Note: the PDK is modified. The flow below ran on IHP SG13G2 with a modified .lib file, in which the cells' delays, pin capacitances and power were randomly rescaled. The results are therefore not those of the original IHP SG13G2. The other PDK files (.lef, .gds, wire RC) are unchanged.

$ cat config.mk
export PLATFORM = ihp-sg13g2
export DESIGN_NAME = pc_fetch_unit_flat
export DESIGN_NICKNAME = d
export VERILOG_FILES = /design/src/rtl/pc_fetch_unit_if.sv /design/src/rtl/pc_fetch_unit.sv /design/src/flat_wrapper.sv
export SDC_FILE = /design/constraint.sdc
export NUM_CORES = 1
export LEC_CHECK = 0
export BUFFER_PORTS_ARGS = -buffer_cell sg13g2_buf_2
export CORE_ASPECT_RATIO = 1.75
export CORE_MARGIN = 20
export CORE_UTILIZATION = 45
export CTS_BUF_LIST = sg13g2_buf_2 sg13g2_buf_4 sg13g2_buf_8
export CTS_CLUSTER_SIZE = 7
export DETAILED_ROUTE_END_ITERATION = 8
export GPL_TIMING_DRIVEN = 0
export LIB_FILES = /design/modified/sg13g2_stdcell_typ_1p20V_25C.lib
export PLACE_DENSITY = 0.69
export SYNTH_ARGS = -nofsm -noshare
export SYNTH_HDL_FRONTEND = slang
export SYNTH_SLANG_ARGS = --single-unit
$ cat constraint.sdc
create_clock -name clk -period 3.1 [get_ports clk]
set_clock_uncertainty 0.1 [all_clocks]
set_input_delay 0.31 -clock clk [delete_from_list [all_inputs] [get_ports clk]]
set_output_delay 0.31 -clock clk [all_outputs]
set_load 0.01 [all_outputs]
$ cat src/rtl/pc_fetch_unit_if.sv
// Bus between the program-counter sequencer and its environment (ALU, decoder, launch control).
// The sequencer takes the slave side; whatever drives launch and ALU results takes the master side.
interface pc_fetch_unit_if #(
  parameter int CNT_WIDTH = 16
);
  logic                 start_i;
  logic [1:0]           prog_sel_i;
  logic                 stall_i;
  logic                 branch_taken_i;
  logic [7:0]           target_i;
  logic                 halt_i;
  logic                 overflow_i;
  logic [7:0]           pc_o;
  logic [7:0]           startAddr_o;
  logic                 fetch_en_o;
  logic                 busy_o;
  logic                 done_o;
  logic                 ovf_sticky_o;
  logic [CNT_WIDTH-1:0] instr_count_o;

  modport master (
    output start_i, prog_sel_i, stall_i, branch_taken_i, target_i, halt_i, overflow_i,
    input  pc_o, startAddr_o, fetch_en_o, busy_o, done_o, ovf_sticky_o, instr_count_o
  );

  modport slave (
    input  start_i, prog_sel_i, stall_i, branch_taken_i, target_i, halt_i, overflow_i,
    output pc_o, startAddr_o, fetch_en_o, busy_o, done_o, ovf_sticky_o, instr_count_o
  );
endinterface

$ cat src/rtl/pc_fetch_unit.sv
// Program counter sequencer: launches one of three programs, steps/branches the PC on
// each retired instruction, and tracks halt, sticky overflow and a retired-instruction count.
module pc_fetch_unit #(
  parameter logic [7:0] PROG0_START = 8'h00,
  parameter logic [7:0] PROG1_START = 8'h5E,
  parameter logic [7:0] PROG2_START = 8'hAB,
  parameter int         CNT_WIDTH   = 16
) (
  input logic            clk,
  input logic            reset,
  pc_fetch_unit_if.slave bus
);

  typedef enum logic [1:0] {IDLE, RUN, DONE} state_e;

  state_e               state_q, state_d;
  logic [7:0]           pc_q, pc_d;
  logic [7:0]           start_q, start_d;
  logic [CNT_WIDTH-1:0] cnt_q, cnt_d;
  logic                 ovf_q, ovf_d;
  logic                 launch_ok;
  logic [7:0]           launch_addr;

  function automatic logic [CNT_WIDTH-1:0] sat_inc(input logic [CNT_WIDTH-1:0] v);
    return (&v) ? v : v + {{(CNT_WIDTH-1){1'b0}}, 1'b1};
  endfunction

  always_comb begin
    launch_ok   = 1'b1;
    launch_addr = PROG0_START;
    case (bus.prog_sel_i)
      2'd0:    launch_addr = PROG0_START;
      2'd1:    launch_addr = PROG1_START;
      2'd2:    launch_addr = PROG2_START;
      default: launch_ok   = 1'b0;
    endcase
  end

  always_comb begin
    state_d = state_q;
    pc_d    = pc_q;
    start_d = start_q;
    cnt_d   = cnt_q;
    ovf_d   = ovf_q;
    case (state_q)
      IDLE, DONE: begin
        if (bus.start_i && launch_ok) begin
          state_d = RUN;
          pc_d    = launch_addr;
          start_d = launch_addr;
          cnt_d   = '0;
          ovf_d   = 1'b0;
        end
      end
      RUN: begin
        if (!bus.stall_i) begin
          cnt_d = sat_inc(cnt_q);
          ovf_d = ovf_q | bus.overflow_i;
          // Halt outranks a branch so the PC parks on the terminating instruction.
          if (bus.halt_i)              state_d = DONE;
          else if (bus.branch_taken_i) pc_d    = bus.target_i;
          else                         pc_d    = pc_q + 8'd1;
        end
      end
      default: state_d = IDLE;
    endcase
  end

  always_ff @(posedge clk or posedge reset) begin
    if (reset) begin
      state_q <= IDLE;
      pc_q    <= '0;
      start_q <= '0;
      cnt_q   <= '0;
      ovf_q   <= 1'b0;
    end else begin
      state_q <= state_d;
      pc_q    <= pc_d;
      start_q <= start_d;
      cnt_q   <= cnt_d;
      ovf_q   <= ovf_d;
    end
  end

  assign bus.pc_o          = pc_q;
  assign bus.startAddr_o   = start_q;
  assign bus.instr_count_o = cnt_q;
  assign bus.ovf_sticky_o  = ovf_q;
  assign bus.busy_o        = (state_q == RUN);
  assign bus.done_o        = (state_q == DONE);
  assign bus.fetch_en_o    = (state_q == RUN) && !bus.stall_i;

endmodule

$ cat src/flat_wrapper.sv
// flat-port wrapper written by rule: the top's interface ports become plain ports
module pc_fetch_unit_flat 
#(
  parameter logic [7:0] PROG0_START = 8'h00,
  parameter logic [7:0] PROG1_START = 8'h5E,
  parameter logic [7:0] PROG2_START = 8'hAB,
  parameter int         CNT_WIDTH   = 16
)
  (clk, reset, bus_start_i, bus_prog_sel_i, bus_stall_i, bus_branch_taken_i, bus_target_i, bus_halt_i, bus_overflow_i, bus_pc_o, bus_startAddr_o, bus_fetch_en_o, bus_busy_o, bus_done_o, bus_ovf_sticky_o, bus_instr_count_o);
  pc_fetch_unit_if #(.CNT_WIDTH(CNT_WIDTH)) bus_i ();
  input logic clk;
  input logic reset;
  input wire logic [$bits(bus_i.start_i)-1:0] bus_start_i;
  input wire logic [$bits(bus_i.prog_sel_i)-1:0] bus_prog_sel_i;
  input wire logic [$bits(bus_i.stall_i)-1:0] bus_stall_i;
  input wire logic [$bits(bus_i.branch_taken_i)-1:0] bus_branch_taken_i;
  input wire logic [$bits(bus_i.target_i)-1:0] bus_target_i;
  input wire logic [$bits(bus_i.halt_i)-1:0] bus_halt_i;
  input wire logic [$bits(bus_i.overflow_i)-1:0] bus_overflow_i;
  output wire logic [$bits(bus_i.pc_o)-1:0] bus_pc_o;
  output wire logic [$bits(bus_i.startAddr_o)-1:0] bus_startAddr_o;
  output wire logic [$bits(bus_i.fetch_en_o)-1:0] bus_fetch_en_o;
  output wire logic [$bits(bus_i.busy_o)-1:0] bus_busy_o;
  output wire logic [$bits(bus_i.done_o)-1:0] bus_done_o;
  output wire logic [$bits(bus_i.ovf_sticky_o)-1:0] bus_ovf_sticky_o;
  output wire logic [$bits(bus_i.instr_count_o)-1:0] bus_instr_count_o;
  assign bus_i.start_i = bus_start_i;
  assign bus_i.prog_sel_i = bus_prog_sel_i;
  assign bus_i.stall_i = bus_stall_i;
  assign bus_i.branch_taken_i = bus_branch_taken_i;
  assign bus_i.target_i = bus_target_i;
  assign bus_i.halt_i = bus_halt_i;
  assign bus_i.overflow_i = bus_overflow_i;
  assign bus_pc_o = bus_i.pc_o;
  assign bus_startAddr_o = bus_i.startAddr_o;
  assign bus_fetch_en_o = bus_i.fetch_en_o;
  assign bus_busy_o = bus_i.busy_o;
  assign bus_done_o = bus_i.done_o;
  assign bus_ovf_sticky_o = bus_i.ovf_sticky_o;
  assign bus_instr_count_o = bus_i.instr_count_o;
  pc_fetch_unit #(.PROG0_START(PROG0_START), .PROG1_START(PROG1_START), .PROG2_START(PROG2_START), .CNT_WIDTH(CNT_WIDTH)) u_core (.clk(clk), .reset(reset), .bus(bus_i));
endmodule
$ cat ihp-sg13g2_excerpts/config.mk
# From ihp-sg13g2/config.mk (excerpt)
# The design's config.mk overrides what is set with ?=.
export DONT_USE_CELLS += \
sg13g2_lgcp_1 \
sg13g2_sighold \
sg13g2_slgcp_1 \
sg13g2_dfrbp_2
export MIN_ROUTING_LAYER    ?= Metal2
export MAX_ROUTING_LAYER    ?= Metal5
$ cat ihp-sg13g2_excerpts/tech.lef
# From ihp-sg13g2/lef/sg13g2_tech.lef (excerpt)
LAYER Metal2
  TYPE ROUTING ;
  DIRECTION VERTICAL ;
  PITCH 0.48 ;
  WIDTH 0.20 ;
END Metal2
LAYER Metal3
  TYPE ROUTING ;
  DIRECTION HORIZONTAL ;
  PITCH 0.42 ;
  WIDTH 0.20 ;
END Metal3
LAYER Metal4
  TYPE ROUTING ;
  DIRECTION VERTICAL ;
  PITCH 0.48 ;
  WIDTH 0.20 ;
END Metal4
LAYER Metal5
  TYPE ROUTING ;
  DIRECTION HORIZONTAL ;
  PITCH 0.42 ;
  WIDTH 0.20 ;
END Metal5
# From ihp-sg13g2/lef/sg13g2_stdcell.lef (excerpt)
SITE CoreSite
  CLASS CORE ;
  SIZE 0.48 BY 3.78 ;
END CoreSite
$ cat ihp-sg13g2_excerpts/setRC.tcl
# From ihp-sg13g2/setRC.tcl (excerpt)
# Resistance in kohm and capacitance in pF, per um of wire. Final timing uses extracted values instead.
set_layer_rc -layer Metal2 -resistance 2.53519E-03 -capacitance 1.69121E-04
set_layer_rc -layer Metal3 -resistance 1.54329E-03 -capacitance 1.82832E-04
set_layer_rc -layer Metal4 -resistance 6.31424E-04 -capacitance 1.66454E-04
set_layer_rc -layer Metal5 -resistance 6.84051E-04 -capacitance 8.57431E-05
set_wire_rc -signal -resistance 2.07259E-03 -capacitance 1.73072E-04
set_wire_rc -clock -resistance 2.48603E-03 -capacitance 1.44812E-04
$ cat ihp-sg13g2_excerpts/modified/cells.lib
/* modified .lib (not the original values) */
/* An excerpt, not the whole library; the values are the modified ones that the flow read. Cells:
   for some kinds of gate, the type with the most total area after synthesis. Some cells of the
   worst setup path after synthesis are included. Some of that path's arcs have their delay table,
   with only the index points near the path's slews and loads. Of an arc's conditions, only those
   that set its delay on the path are kept. The other tables are samples, cut to their first index
   points. Everything else is left out. */
/* /design/modified/sg13g2_stdcell_typ_1p20V_25C.lib (modified) */
library (sg13g2_stdcell_typ_1p20V_25C) {
  delay_model : table_lookup;
  capacitive_load_unit (1,pf);
  leakage_power_unit : "1pW";
  time_unit : "1ns";
  voltage_unit : "1V";
  nom_voltage : 1.2;
  power_lut_template (POWER_7x7ds1) {
    variable_1 : input_transition_time;
    variable_2 : total_output_net_capacitance;
  }
  lu_table_template (TIMING_DELAY_7x7ds1) {
    variable_1 : input_net_transition;
    variable_2 : total_output_net_capacitance;
  }
  power_lut_template (passive_POWER_7x1ds1) {
    variable_1 : input_transition_time;
  }
  cell (sg13g2_a21oi_1) {
    area : 9.072;
    cell_leakage_power : 67.5414;
    pin (Y) {
      direction : "output";
      function : "!((A1*A2)+B1)";
      timing () {
        related_pin : "A1";
        timing_sense : negative_unate;
        timing_type : combinational;
        cell_rise (TIMING_DELAY_7x7ds1) {
          index_1 ("0.0186, 0.0966, 0.174");
          index_2 ("0.001, 0.0234, 0.039");
          values ( \
            "0.0567613, 0.216231, 0.325171", \
            "0.0879038, 0.255506, 0.364959", \
            "0.104951, 0.288527, 0.399373" \
          );
        }
      }
      internal_power () {
        related_pin : "B1";
        rise_power (POWER_7x7ds1) {
          index_1 ("0.0186, 0.0966");
          index_2 ("0.001, 0.0234, 0.039");
          values ( \
            "0.00313079, 0.00375545, 0.00369782", \
            "0.0030478, 0.00340801, 0.00347507" \
          );
        }
      }
    }
    pin (A1) {
      direction : "input";
      capacitance : 0.00337559;
      rise_capacitance : 0.00334423;
      fall_capacitance : 0.00340695;
    }
    pin (A2) {
      direction : "input";
      capacitance : 0.00341543;
      rise_capacitance : 0.00346732;
      fall_capacitance : 0.00336354;
    }
    pin (B1) {
      direction : "input";
      capacitance : 0.00322368;
      rise_capacitance : 0.00330266;
      fall_capacitance : 0.00314472;
    }
  }
  cell (sg13g2_and3_2) {
    area : 12.7008;
    pin (X) {
      direction : "output";
      function : "(A*B*C)";
      timing () {
        related_pin : "C";
        timing_sense : positive_unate;
        timing_type : combinational;
        cell_rise (TIMING_DELAY_7x7ds1) {
          index_1 ("0.0966, 0.174, 0.3294");
          index_2 ("0.001, 0.0468");
          values ( \
            "0.150382, 0.236893", \
            "0.172579, 0.260296", \
            "0.207618, 0.298638" \
          );
        }
      }
    }
    pin (A) {
      direction : "input";
      capacitance : 0.00352515;
      rise_capacitance : 0.00352001;
      fall_capacitance : 0.0035303;
    }
    pin (B) {
      direction : "input";
      capacitance : 0.00348306;
      rise_capacitance : 0.00354775;
      fall_capacitance : 0.00341838;
    }
    pin (C) {
      direction : "input";
      capacitance : 0.00348842;
      rise_capacitance : 0.00356862;
      fall_capacitance : 0.00340821;
    }
  }
  cell (sg13g2_and4_1) {
    area : 14.5152;
    cell_leakage_power : 69.8781;
    pin (X) {
      direction : "output";
      function : "(A*B*C*D)";
    }
    pin (A) {
      direction : "input";
      capacitance : 0.00327028;
      rise_capacitance : 0.00325183;
      fall_capacitance : 0.00328873;
    }
    pin (B) {
      direction : "input";
      capacitance : 0.00344419;
      rise_capacitance : 0.00349176;
      fall_capacitance : 0.00339661;
    }
    pin (C) {
      direction : "input";
      capacitance : 0.00343784;
      rise_capacitance : 0.00349826;
      fall_capacitance : 0.00337743;
    }
    pin (D) {
      direction : "input";
      capacitance : 0.00344883;
      rise_capacitance : 0.00352227;
      fall_capacitance : 0.00337537;
    }
  }
  cell (sg13g2_buf_1) {
    area : 7.2576;
    cell_leakage_power : 59.5712;
    pin (X) {
      direction : "output";
      function : "A";
    }
    pin (A) {
      direction : "input";
      capacitance : 0.00248973;
      rise_capacitance : 0.002522;
      fall_capacitance : 0.00245746;
    }
  }
  cell (sg13g2_buf_2) {
    area : 9.072;
    pin (X) {
      direction : "output";
      function : "A";
      timing () {
        related_pin : "A";
        timing_sense : positive_unate;
        timing_type : combinational;
        cell_fall (TIMING_DELAY_7x7ds1) {
          index_1 ("0.0186, 0.0966, 0.174");
          index_2 ("0.001, 0.0468");
          values ( \
            "0.0598267, 0.120117", \
            "0.0953821, 0.156946", \
            "0.118758, 0.182189" \
          );
        }
      }
    }
    pin (A) {
      direction : "input";
      capacitance : 0.00288119;
      rise_capacitance : 0.0029293;
      fall_capacitance : 0.00283307;
    }
  }
  cell (sg13g2_dfrbpq_1) {
    area : 48.9888;
    cell_leakage_power : 204.206;
    pin (Q) {
      direction : "output";
      function : "IQ";
      timing () {
        related_pin : "CLK";
        timing_sense : non_unate;
        timing_type : rising_edge;
        cell_rise (TIMING_DELAY_7x7ds1) {
          index_1 ("0.0186, 0.0966");
          index_2 ("0.001, 0.0234, 0.039, 0.0648");
          values ( \
            "0.19539, 0.276945, 0.33109, 0.420928", \
            "0.242354, 0.324627, 0.378918, 0.468307" \
          );
        }
      }
    }
    pin (CLK) {
      direction : "input";
      capacitance : 0.00415452;
      rise_capacitance : 0.00445403;
      fall_capacitance : 0.0038051;
      internal_power () {
        rise_power (passive_POWER_7x1ds1) {
          index_1 ("0.0186, 0.0966, 0.174");
          values ( \
            "0.0122619, 0.0118332, 0.0118625" \
          );
        }
      }
    }
    pin (D) {
      direction : "input";
      capacitance : 0.00212943;
      rise_capacitance : 0.00211429;
      fall_capacitance : 0.00214458;
    }
    pin (RESET_B) {
      direction : "input";
      capacitance : 0.00762999;
      rise_capacitance : 0.00764488;
      fall_capacitance : 0.00761757;
    }
    ff (IQ,IQN) {
      clear : "RESET_B'";
      clocked_on : "CLK";
      next_state : "D";
    }
  }
  cell (sg13g2_inv_1) {
    area : 5.4432;
    cell_leakage_power : 44.1022;
    pin (Y) {
      direction : "output";
      function : "!(A)";
      timing () {
        related_pin : "A";
        timing_sense : negative_unate;
        timing_type : combinational;
        cell_rise (TIMING_DELAY_7x7ds1) {
          index_1 ("0.0186, 0.0966");
          index_2 ("0.001, 0.0234, 0.039");
          values ( \
            "0.0180969, 0.0747093, 0.112761", \
            "0.0350534, 0.112094, 0.151661" \
          );
        }
      }
    }
    pin (A) {
      direction : "input";
      capacitance : 0.00318287;
      rise_capacitance : 0.00324031;
      fall_capacitance : 0.00312544;
    }
  }
  cell (sg13g2_mux2_1) {
    area : 18.144;
    cell_leakage_power : 152.73;
    pin (X) {
      direction : "output";
      function : "(!S*A0)+(S*A1)";
      timing () {
        related_pin : "S";
        timing_sense : negative_unate;
        timing_type : combinational;
        when : "(A0 * !A1)";
        cell_fall (TIMING_DELAY_7x7ds1) {
          index_1 ("0.0186, 0.0966, 0.174");
          index_2 ("0.001, 0.0234");
          values ( \
            "0.159398, 0.235387", \
            "0.197791, 0.273697", \
            "0.222256, 0.298026" \
          );
        }
      }
    }
    pin (A0) {
      direction : "input";
      capacitance : 0.00322544;
      rise_capacitance : 0.00327469;
      fall_capacitance : 0.00317617;
    }
    pin (A1) {
      direction : "input";
      capacitance : 0.00334615;
      rise_capacitance : 0.0033952;
      fall_capacitance : 0.00329709;
    }
    pin (S) {
      direction : "input";
      capacitance : 0.00585836;
      rise_capacitance : 0.00591204;
      fall_capacitance : 0.00580467;
    }
  }
  cell (sg13g2_nand2_1) {
    area : 7.2576;
    cell_leakage_power : 36.5605;
    pin (Y) {
      direction : "output";
      function : "!(A*B)";
    }
    pin (A) {
      direction : "input";
      capacitance : 0.00389601;
      rise_capacitance : 0.00395231;
      fall_capacitance : 0.0038397;
    }
    pin (B) {
      direction : "input";
      capacitance : 0.00402046;
      rise_capacitance : 0.00417964;
      fall_capacitance : 0.00386127;
    }
  }
  cell (sg13g2_nand4_1) {
    area : 10.8864;
    pin (Y) {
      direction : "output";
      function : "!(A*B*C*D)";
      timing () {
        related_pin : "C";
        timing_sense : negative_unate;
        timing_type : combinational;
        cell_fall (TIMING_DELAY_7x7ds1) {
          index_1 ("0.0186, 0.0966");
          index_2 ("0.001, 0.0234");
          values ( \
            "0.0791897, 0.257114", \
            "0.10484, 0.287102" \
          );
        }
      }
      timing () {
        related_pin : "D";
        timing_sense : negative_unate;
        timing_type : combinational;
        cell_rise (TIMING_DELAY_7x7ds1) {
          index_1 ("0.0186, 0.0966");
          index_2 ("0.001, 0.0234");
          values ( \
            "0.0341768, 0.100116", \
            "0.0675785, 0.143957" \
          );
        }
      }
    }
    pin (A) {
      direction : "input";
      capacitance : 0.00387589;
      rise_capacitance : 0.00391833;
      fall_capacitance : 0.00383343;
    }
    pin (B) {
      direction : "input";
      capacitance : 0.00406396;
      rise_capacitance : 0.00419442;
      fall_capacitance : 0.00393348;
    }
    pin (C) {
      direction : "input";
      capacitance : 0.00408924;
      rise_capacitance : 0.00423687;
      fall_capacitance : 0.00394162;
    }
    pin (D) {
      direction : "input";
      capacitance : 0.00404911;
      rise_capacitance : 0.00421371;
      fall_capacitance : 0.00388452;
    }
  }
  cell (sg13g2_nor2_1) {
    area : 7.2576;
    cell_leakage_power : 63.0219;
    pin (Y) {
      direction : "output";
      function : "!(A+B)";
      timing () {
        related_pin : "A";
        timing_sense : negative_unate;
        timing_type : combinational;
        cell_rise (TIMING_DELAY_7x7ds1) {
          index_1 ("0.0186, 0.0966");
          index_2 ("0.001, 0.0234");
          values ( \
            "0.0486596, 0.200584", \
            "0.0761083, 0.236686" \
          );
        }
      }
    }
    pin (A) {
      direction : "input";
      capacitance : 0.00392248;
      rise_capacitance : 0.00388571;
      fall_capacitance : 0.00395924;
    }
    pin (B) {
      direction : "input";
      capacitance : 0.00376559;
      rise_capacitance : 0.00386067;
      fall_capacitance : 0.00367049;
    }
  }
  cell (sg13g2_o21ai_1) {
    area : 9.072;
    cell_leakage_power : 86.1152;
    pin (Y) {
      direction : "output";
      function : "!((A1+A2)*B1)";
      timing () {
        related_pin : "A1";
        timing_sense : negative_unate;
        timing_type : combinational;
        cell_rise (TIMING_DELAY_7x7ds1) {
          index_1 ("0.0186, 0.0966, 0.174");
          index_2 ("0.001, 0.0234, 0.039");
          values ( \
            "0.0588205, 0.196792, 0.291266", \
            "0.0839065, 0.225308, 0.320031", \
            "0.100218, 0.249713, 0.344783" \
          );
        }
      }
      internal_power () {
        related_pin : "B1";
        rise_power (POWER_7x7ds1) {
          index_1 ("0.0186, 0.0966, 0.174");
          index_2 ("0.001, 0.0234");
          values ( \
            "0.00176066, 0.00229458", \
            "0.00160122, 0.0020492", \
            "0.00175537, 0.00189881" \
          );
        }
      }
    }
    pin (A1) {
      direction : "input";
      capacitance : 0.00394471;
      rise_capacitance : 0.00405309;
      fall_capacitance : 0.00383634;
    }
    pin (A2) {
      direction : "input";
      capacitance : 0.0039085;
      rise_capacitance : 0.00412722;
      fall_capacitance : 0.00368978;
    }
    pin (B1) {
      direction : "input";
      capacitance : 0.00375527;
      rise_capacitance : 0.00386056;
      fall_capacitance : 0.00364998;
    }
  }
  cell (sg13g2_or2_1) {
    area : 9.072;
    cell_leakage_power : 67.788;
    pin (X) {
      direction : "output";
      function : "(A+B)";
      timing () {
        related_pin : "B";
        timing_sense : positive_unate;
        timing_type : combinational;
        cell_fall (TIMING_DELAY_7x7ds1) {
          index_1 ("0.0186, 0.0966");
          index_2 ("0.001, 0.0234, 0.039");
          values ( \
            "0.0868765, 0.152303, 0.188518", \
            "0.119157, 0.185457, 0.222" \
          );
        }
      }
    }
    pin (A) {
      direction : "input";
      capacitance : 0.00286375;
      rise_capacitance : 0.00285279;
      fall_capacitance : 0.0028747;
    }
    pin (B) {
      direction : "input";
      capacitance : 0.00266466;
      rise_capacitance : 0.00272479;
      fall_capacitance : 0.00260451;
    }
  }
  cell (sg13g2_xnor2_1) {
    area : 14.5152;
    cell_leakage_power : 144.128;
    pin (Y) {
      direction : "output";
      function : "!(A^B)";
      timing () {
        related_pin : "A";
        timing_sense : non_unate;
        timing_type : combinational;
        cell_rise (TIMING_DELAY_7x7ds1) {
          index_1 ("0.0186, 0.0966");
          index_2 ("0.001, 0.0234");
          values ( \
            "0.0859458, 0.294536", \
            "0.129462, 0.345361" \
          );
        }
      }
    }
    pin (A) {
      direction : "input";
      capacitance : 0.00742076;
      rise_capacitance : 0.00746457;
      fall_capacitance : 0.00737695;
    }
    pin (B) {
      direction : "input";
      capacitance : 0.00671657;
      rise_capacitance : 0.00674469;
      fall_capacitance : 0.00668845;
    }
  }
}
(results with the modified .lib)
* Use of the excerpt's cells after synthesis
** Cells by type
- dfrbpq_1 :: number 30, area of all instances 1469.7 um^2
- o21ai_1 :: number 24, area of all instances 217.7 um^2
- a21oi_1 :: number 18, area of all instances 163.3 um^2
- nand2_1 :: number 22, area of all instances 159.7 um^2
- nor2_1 :: number 20, area of all instances 145.2 um^2
- inv_1 :: number 20, area of all instances 108.9 um^2
- mux2_1 :: number 5, area of all instances 90.7 um^2
- nand4_1 :: number 7, area of all instances 76.2 um^2
- and4_1 :: number 4, area of all instances 58.1 um^2
- buf_1 :: number 8, area of all instances 58.1 um^2
- xnor2_1 :: number 2, area of all instances 29.0 um^2
- and3_2 :: number 1, area of all instances 12.7 um^2
- buf_2 :: number 1, area of all instances 9.1 um^2
- or2_1 :: number 1, area of all instances 9.1 um^2
- other types (19) :: number 62, area of all instances 667.5 um^2
- total :: number 225, area of all instances 3274.8 um^2

* Slew, load and delay along the worst setup path after synthesis
OpenSTA, ideal clock, no wires.
** Start of the path
- Path type :: reg2reg
- Launch clock arrival :: 0.0000 ns
** Arc by arc
- dfrbpq_1 :: arc CLK->Q, edge in and out rise->rise, slew at the input 0.0000 ns, output load 0.0337 pF, arc delay 0.3014 ns, arrival at the output 0.3014 ns
- and3_2 :: arc C->X, edge in and out rise->rise, slew at the input 0.1806 ns, output load 0.0204 pF, arc delay 0.2112 ns, arrival at the output 0.5126 ns
- nand4_1 :: arc C->Y, edge in and out rise->fall, slew at the input 0.0670 ns, output load 0.0099 pF, arc delay 0.1667 ns, arrival at the output 0.6792 ns
- buf_2 :: arc A->X, edge in and out fall->fall, slew at the input 0.1618 ns, output load 0.0364 pF, arc delay 0.1639 ns, arrival at the output 0.8431 ns
- or2_1 :: arc B->X, edge in and out fall->fall, slew at the input 0.0685 ns, output load 0.0039 pF, arc delay 0.1160 ns, arrival at the output 0.9592 ns
- nand4_1 :: arc D->Y, edge in and out fall->rise, slew at the input 0.0317 ns, output load 0.0059 pF, arc delay 0.0546 ns, arrival at the output 1.0138 ns
- mux2_1 :: arc S->X, edge in and out rise->fall, slew at the input 0.0641 ns, output load 0.0021 pF, arc delay 0.1857 ns, arrival at the output 1.1995 ns
** At the end point
- Data arrival time :: 1.1995 ns
- Required time :: 2.8445 ns
- Slack :: 1.6450 ns

(results with the modified .lib)
==> results_dict.tcl <==
set metrics [dict create \
    track_usage 0.07004 \
    cts_buffer_depth 2 \
    drc 0 \
    vias 1802 \
    synth_top_area_frac 0.4488 \
    hold_violations 0 \
    via_per_inst 5.967 \
    final.setup.tns_ps 0 \
    synth.largest_area_cell "dfrbpq_1" \
    hold_path_class "in2reg" \
    stdcell_area_um2 4008 \
    dpl_cell_area_um2 3848 \
    cp.arrival_ps 2150 \
    hold_buffers 0 \
    io_buffers 52 \
    clock_latency_ps 220 \
    syn_area_per_cell_um2 14.56 \
    nets 319 \
    grt_antenna_before_repair 0 \
    nWellTaps 0 \
    core-area_um2 7051 \
    ir_worst_vdd_mv 2.898 \
    fin_util 0.5685 \
    ys_ff_latch 30 \
    grt_setup_unrepaired "no" \
    tightest_slew_ps 326.1 \
    routedWlPerCell_um 25.30 \
    cts_tree "done" \
    first_pass_iters 4 \
    syn_area_um2 3275 \
    relSlewSlack 0.8700 \
    p_per_area_nw_per_um2 403.9 \
    path_max_fanout 8 \
    drv_fanout 0 \
    regArea_um2 1470 \
    multi_input_area_um2 1579 \
    grt_pass1_vias 1795 \
    synthTopCellsByArea "dfrbpq_1 (45%), o21ai_1 (6.6%), a21oi_1 (5.0%)" \
    syn_to_final_growth_pct 22.38 \
    min_period_ps 2199 \
    drt_iter0_markers 171 \
    fillers 423 \
    pre_cts_ws_ps 917.6 \
    die_x_um 104.5 \
    required_ps 3050 \
    pin_count 53 \
    grt_max_degree 9 \
    synth.distinct_cells 33 \
    grt-ovfl-total 0 \
    leakagePower_nw 96.29 \
    start_util 0.4645 \
    setup_viol 0 \
    grt_pass1_wl_mm 11.75 \
    crit_type "reg2reg" \
    synth_most_common_cell "dfrbpq_1" \
    synth_common_cells "dfrbpq_1 (30), o21ai_1 (24), nand2_1 (22)" \
    post-route-period-util 0.7094 \
    maxClockFrequency_ghz 0.4547 \
    dieArea_um2 15970 \
    synthCells 225 \
    place_congestion 0.5094 \
    die_height_um 152.9 \
    synth_flop_cell "dfrbpq_1" \
    maxCapViolations 0 \
    dp_hpwl_mm 6.112 \
    numCtsBuffers 9 \
    num_rows 29 \
    ys_seq_area_frac 0.4488 \
    postCtsSetupRepairBufs 0 \
    cts_num_sinks 30 \
    clk_pin_slew_ps 40 \
    cts_resized 0 \
    htree_levels 3 \
    yosys_warnings 1 \
    start_kind "flip-flop" \
    routed_wl_mm 7.641 \
    syn_nets 242 \
    status "finished, final reports clean" \
    antenna_cells 0 \
    drive_above_1_share 0.2517 \
    fin_ws_ps 900.9 \
    endpoint_kind "flip-flop" \
    drv_slew 0 \
    ant_nets 0 \
    cts-root-buf "buf_4" \
]
[critical path, cell delays in order (launching register included)]
cell	delay, ps
dfrbpq_1	270
nand2b_2	190
inv_4	40
buf_1	190
nand2_2	120
buf_1	210
inv_4	50
buf_1	230
a21oi_2	150
buf_4	100
buf_1	150
nor2_1	120
a22oi_1	90
[state kept, by name, indices dropped and copies added (netlist names)]
signal,cells
u_core.bus.startAddr_o,3
u_core.bus.ovf_sticky_o,1
u_core.bus.instr_count_o,16
u_core.state_q,2
u_core.bus.pc_o,8
[cell families after synthesis]
group	count (synthesis)	share of synthesized area
multiplexers	5	0.02770
AND/OR/NAND/NOR	101	0.2826
buffers and inverters	33	0.06926
flip-flops	30	0.4488
AO/OA/AOI/OAI	54	0.1628
XOR/XNOR	2	0.008865
[layout make-up]
type,count,share of cell area
Inverter,22,0.03259
Clock buffer,11,0.03984
Timing Repair Buffer,66,0.1431
Multi-Input combinational cell,162,0.3938
Sequential cell,30,0.3667
Buffer,11,0.02399
[per-stage QoR]
| stage | power (W) | instances | hold slack (ps) |
|---|---|---|---|
| final | 0.001619 | 302 | 209.4 |
| after global routing | 0.001703 | 302 | 198.8 |
| after CTS | 0.001635 | 302 | 197.5 |
| after detailed placement | 0.001342 | 291 | 257.8 |
| after global placement | 0.001312 | 277 | 253.0 |
| after floorplan | 0.001107 | 225 | 267.7 |
[power breakdown]
part           internal [W]  switching (W)
combinational      0.000219       0.000276
sequential         0.000746      0.0000854
clock              0.000175       0.000118
total               0.00114       0.000479
[per-layer routing]
| layer | wire length (um) | part of all wire | track usage | vias up |
|---|---|---|---|---|
| Metal3 | 2756 | 0.36 | 0.08628 | 47 |
| Metal4 | 372 | 0.049 | 0.002128 | 0 |
| Metal2 | 4512 | 0.59 | 0.2076 | 795 |
| Metal5 | 0 | 0 | 0 | - |
| Metal1 | - | - | - | 960 |
[path summary, 6_finish.rpt]
kind | start | end | slack (ps) | cells after the start
max in group asynchronous | reset | u_core.bus.instr_count_o[7]$_DFFE_PP0P_ | 2140 | 4
min in group asynchronous | reset | u_core.bus.pc_o[0]$_DFFE_PP0P_ | 620 | 4
worst min-delay path | bus_overflow_i | u_core.bus.ovf_sticky_o$_DFFE_PP0P_ | 210 | 3
worst max-delay path | u_core.state_q[0]$_DFFE_PP0P_ | u_core.bus.pc_o[2]$_DFFE_PP0P_ | 900 | 12
worst max register to register | u_core.state_q[0]$_DFFE_PP0P_ | u_core.bus.pc_o[2]$_DFFE_PP0P_ | 900 | 12
worst min register to register | u_core.bus.ovf_sticky_o$_DFFE_PP0P_ | u_core.bus.ovf_sticky_o$_DFFE_PP0P_ | 270 | 2
[cell usage in the layout, fill, tap and decap left out, types with 6 or more instances in the layout]
cell,Yosys,routed
buf_4,2,13
dfrbpq_1,30,30
nor3_1,6,6
buf_2,1,53
nand4_1,7,7
nor2_1,20,20
o21ai_1,24,24
nand2_1,22,22
buf_1,8,22
a21oi_1,18,18
nand3_1,14,14
inv_1,20,20
No activity file was read; power rests on OpenSTA's default activity.
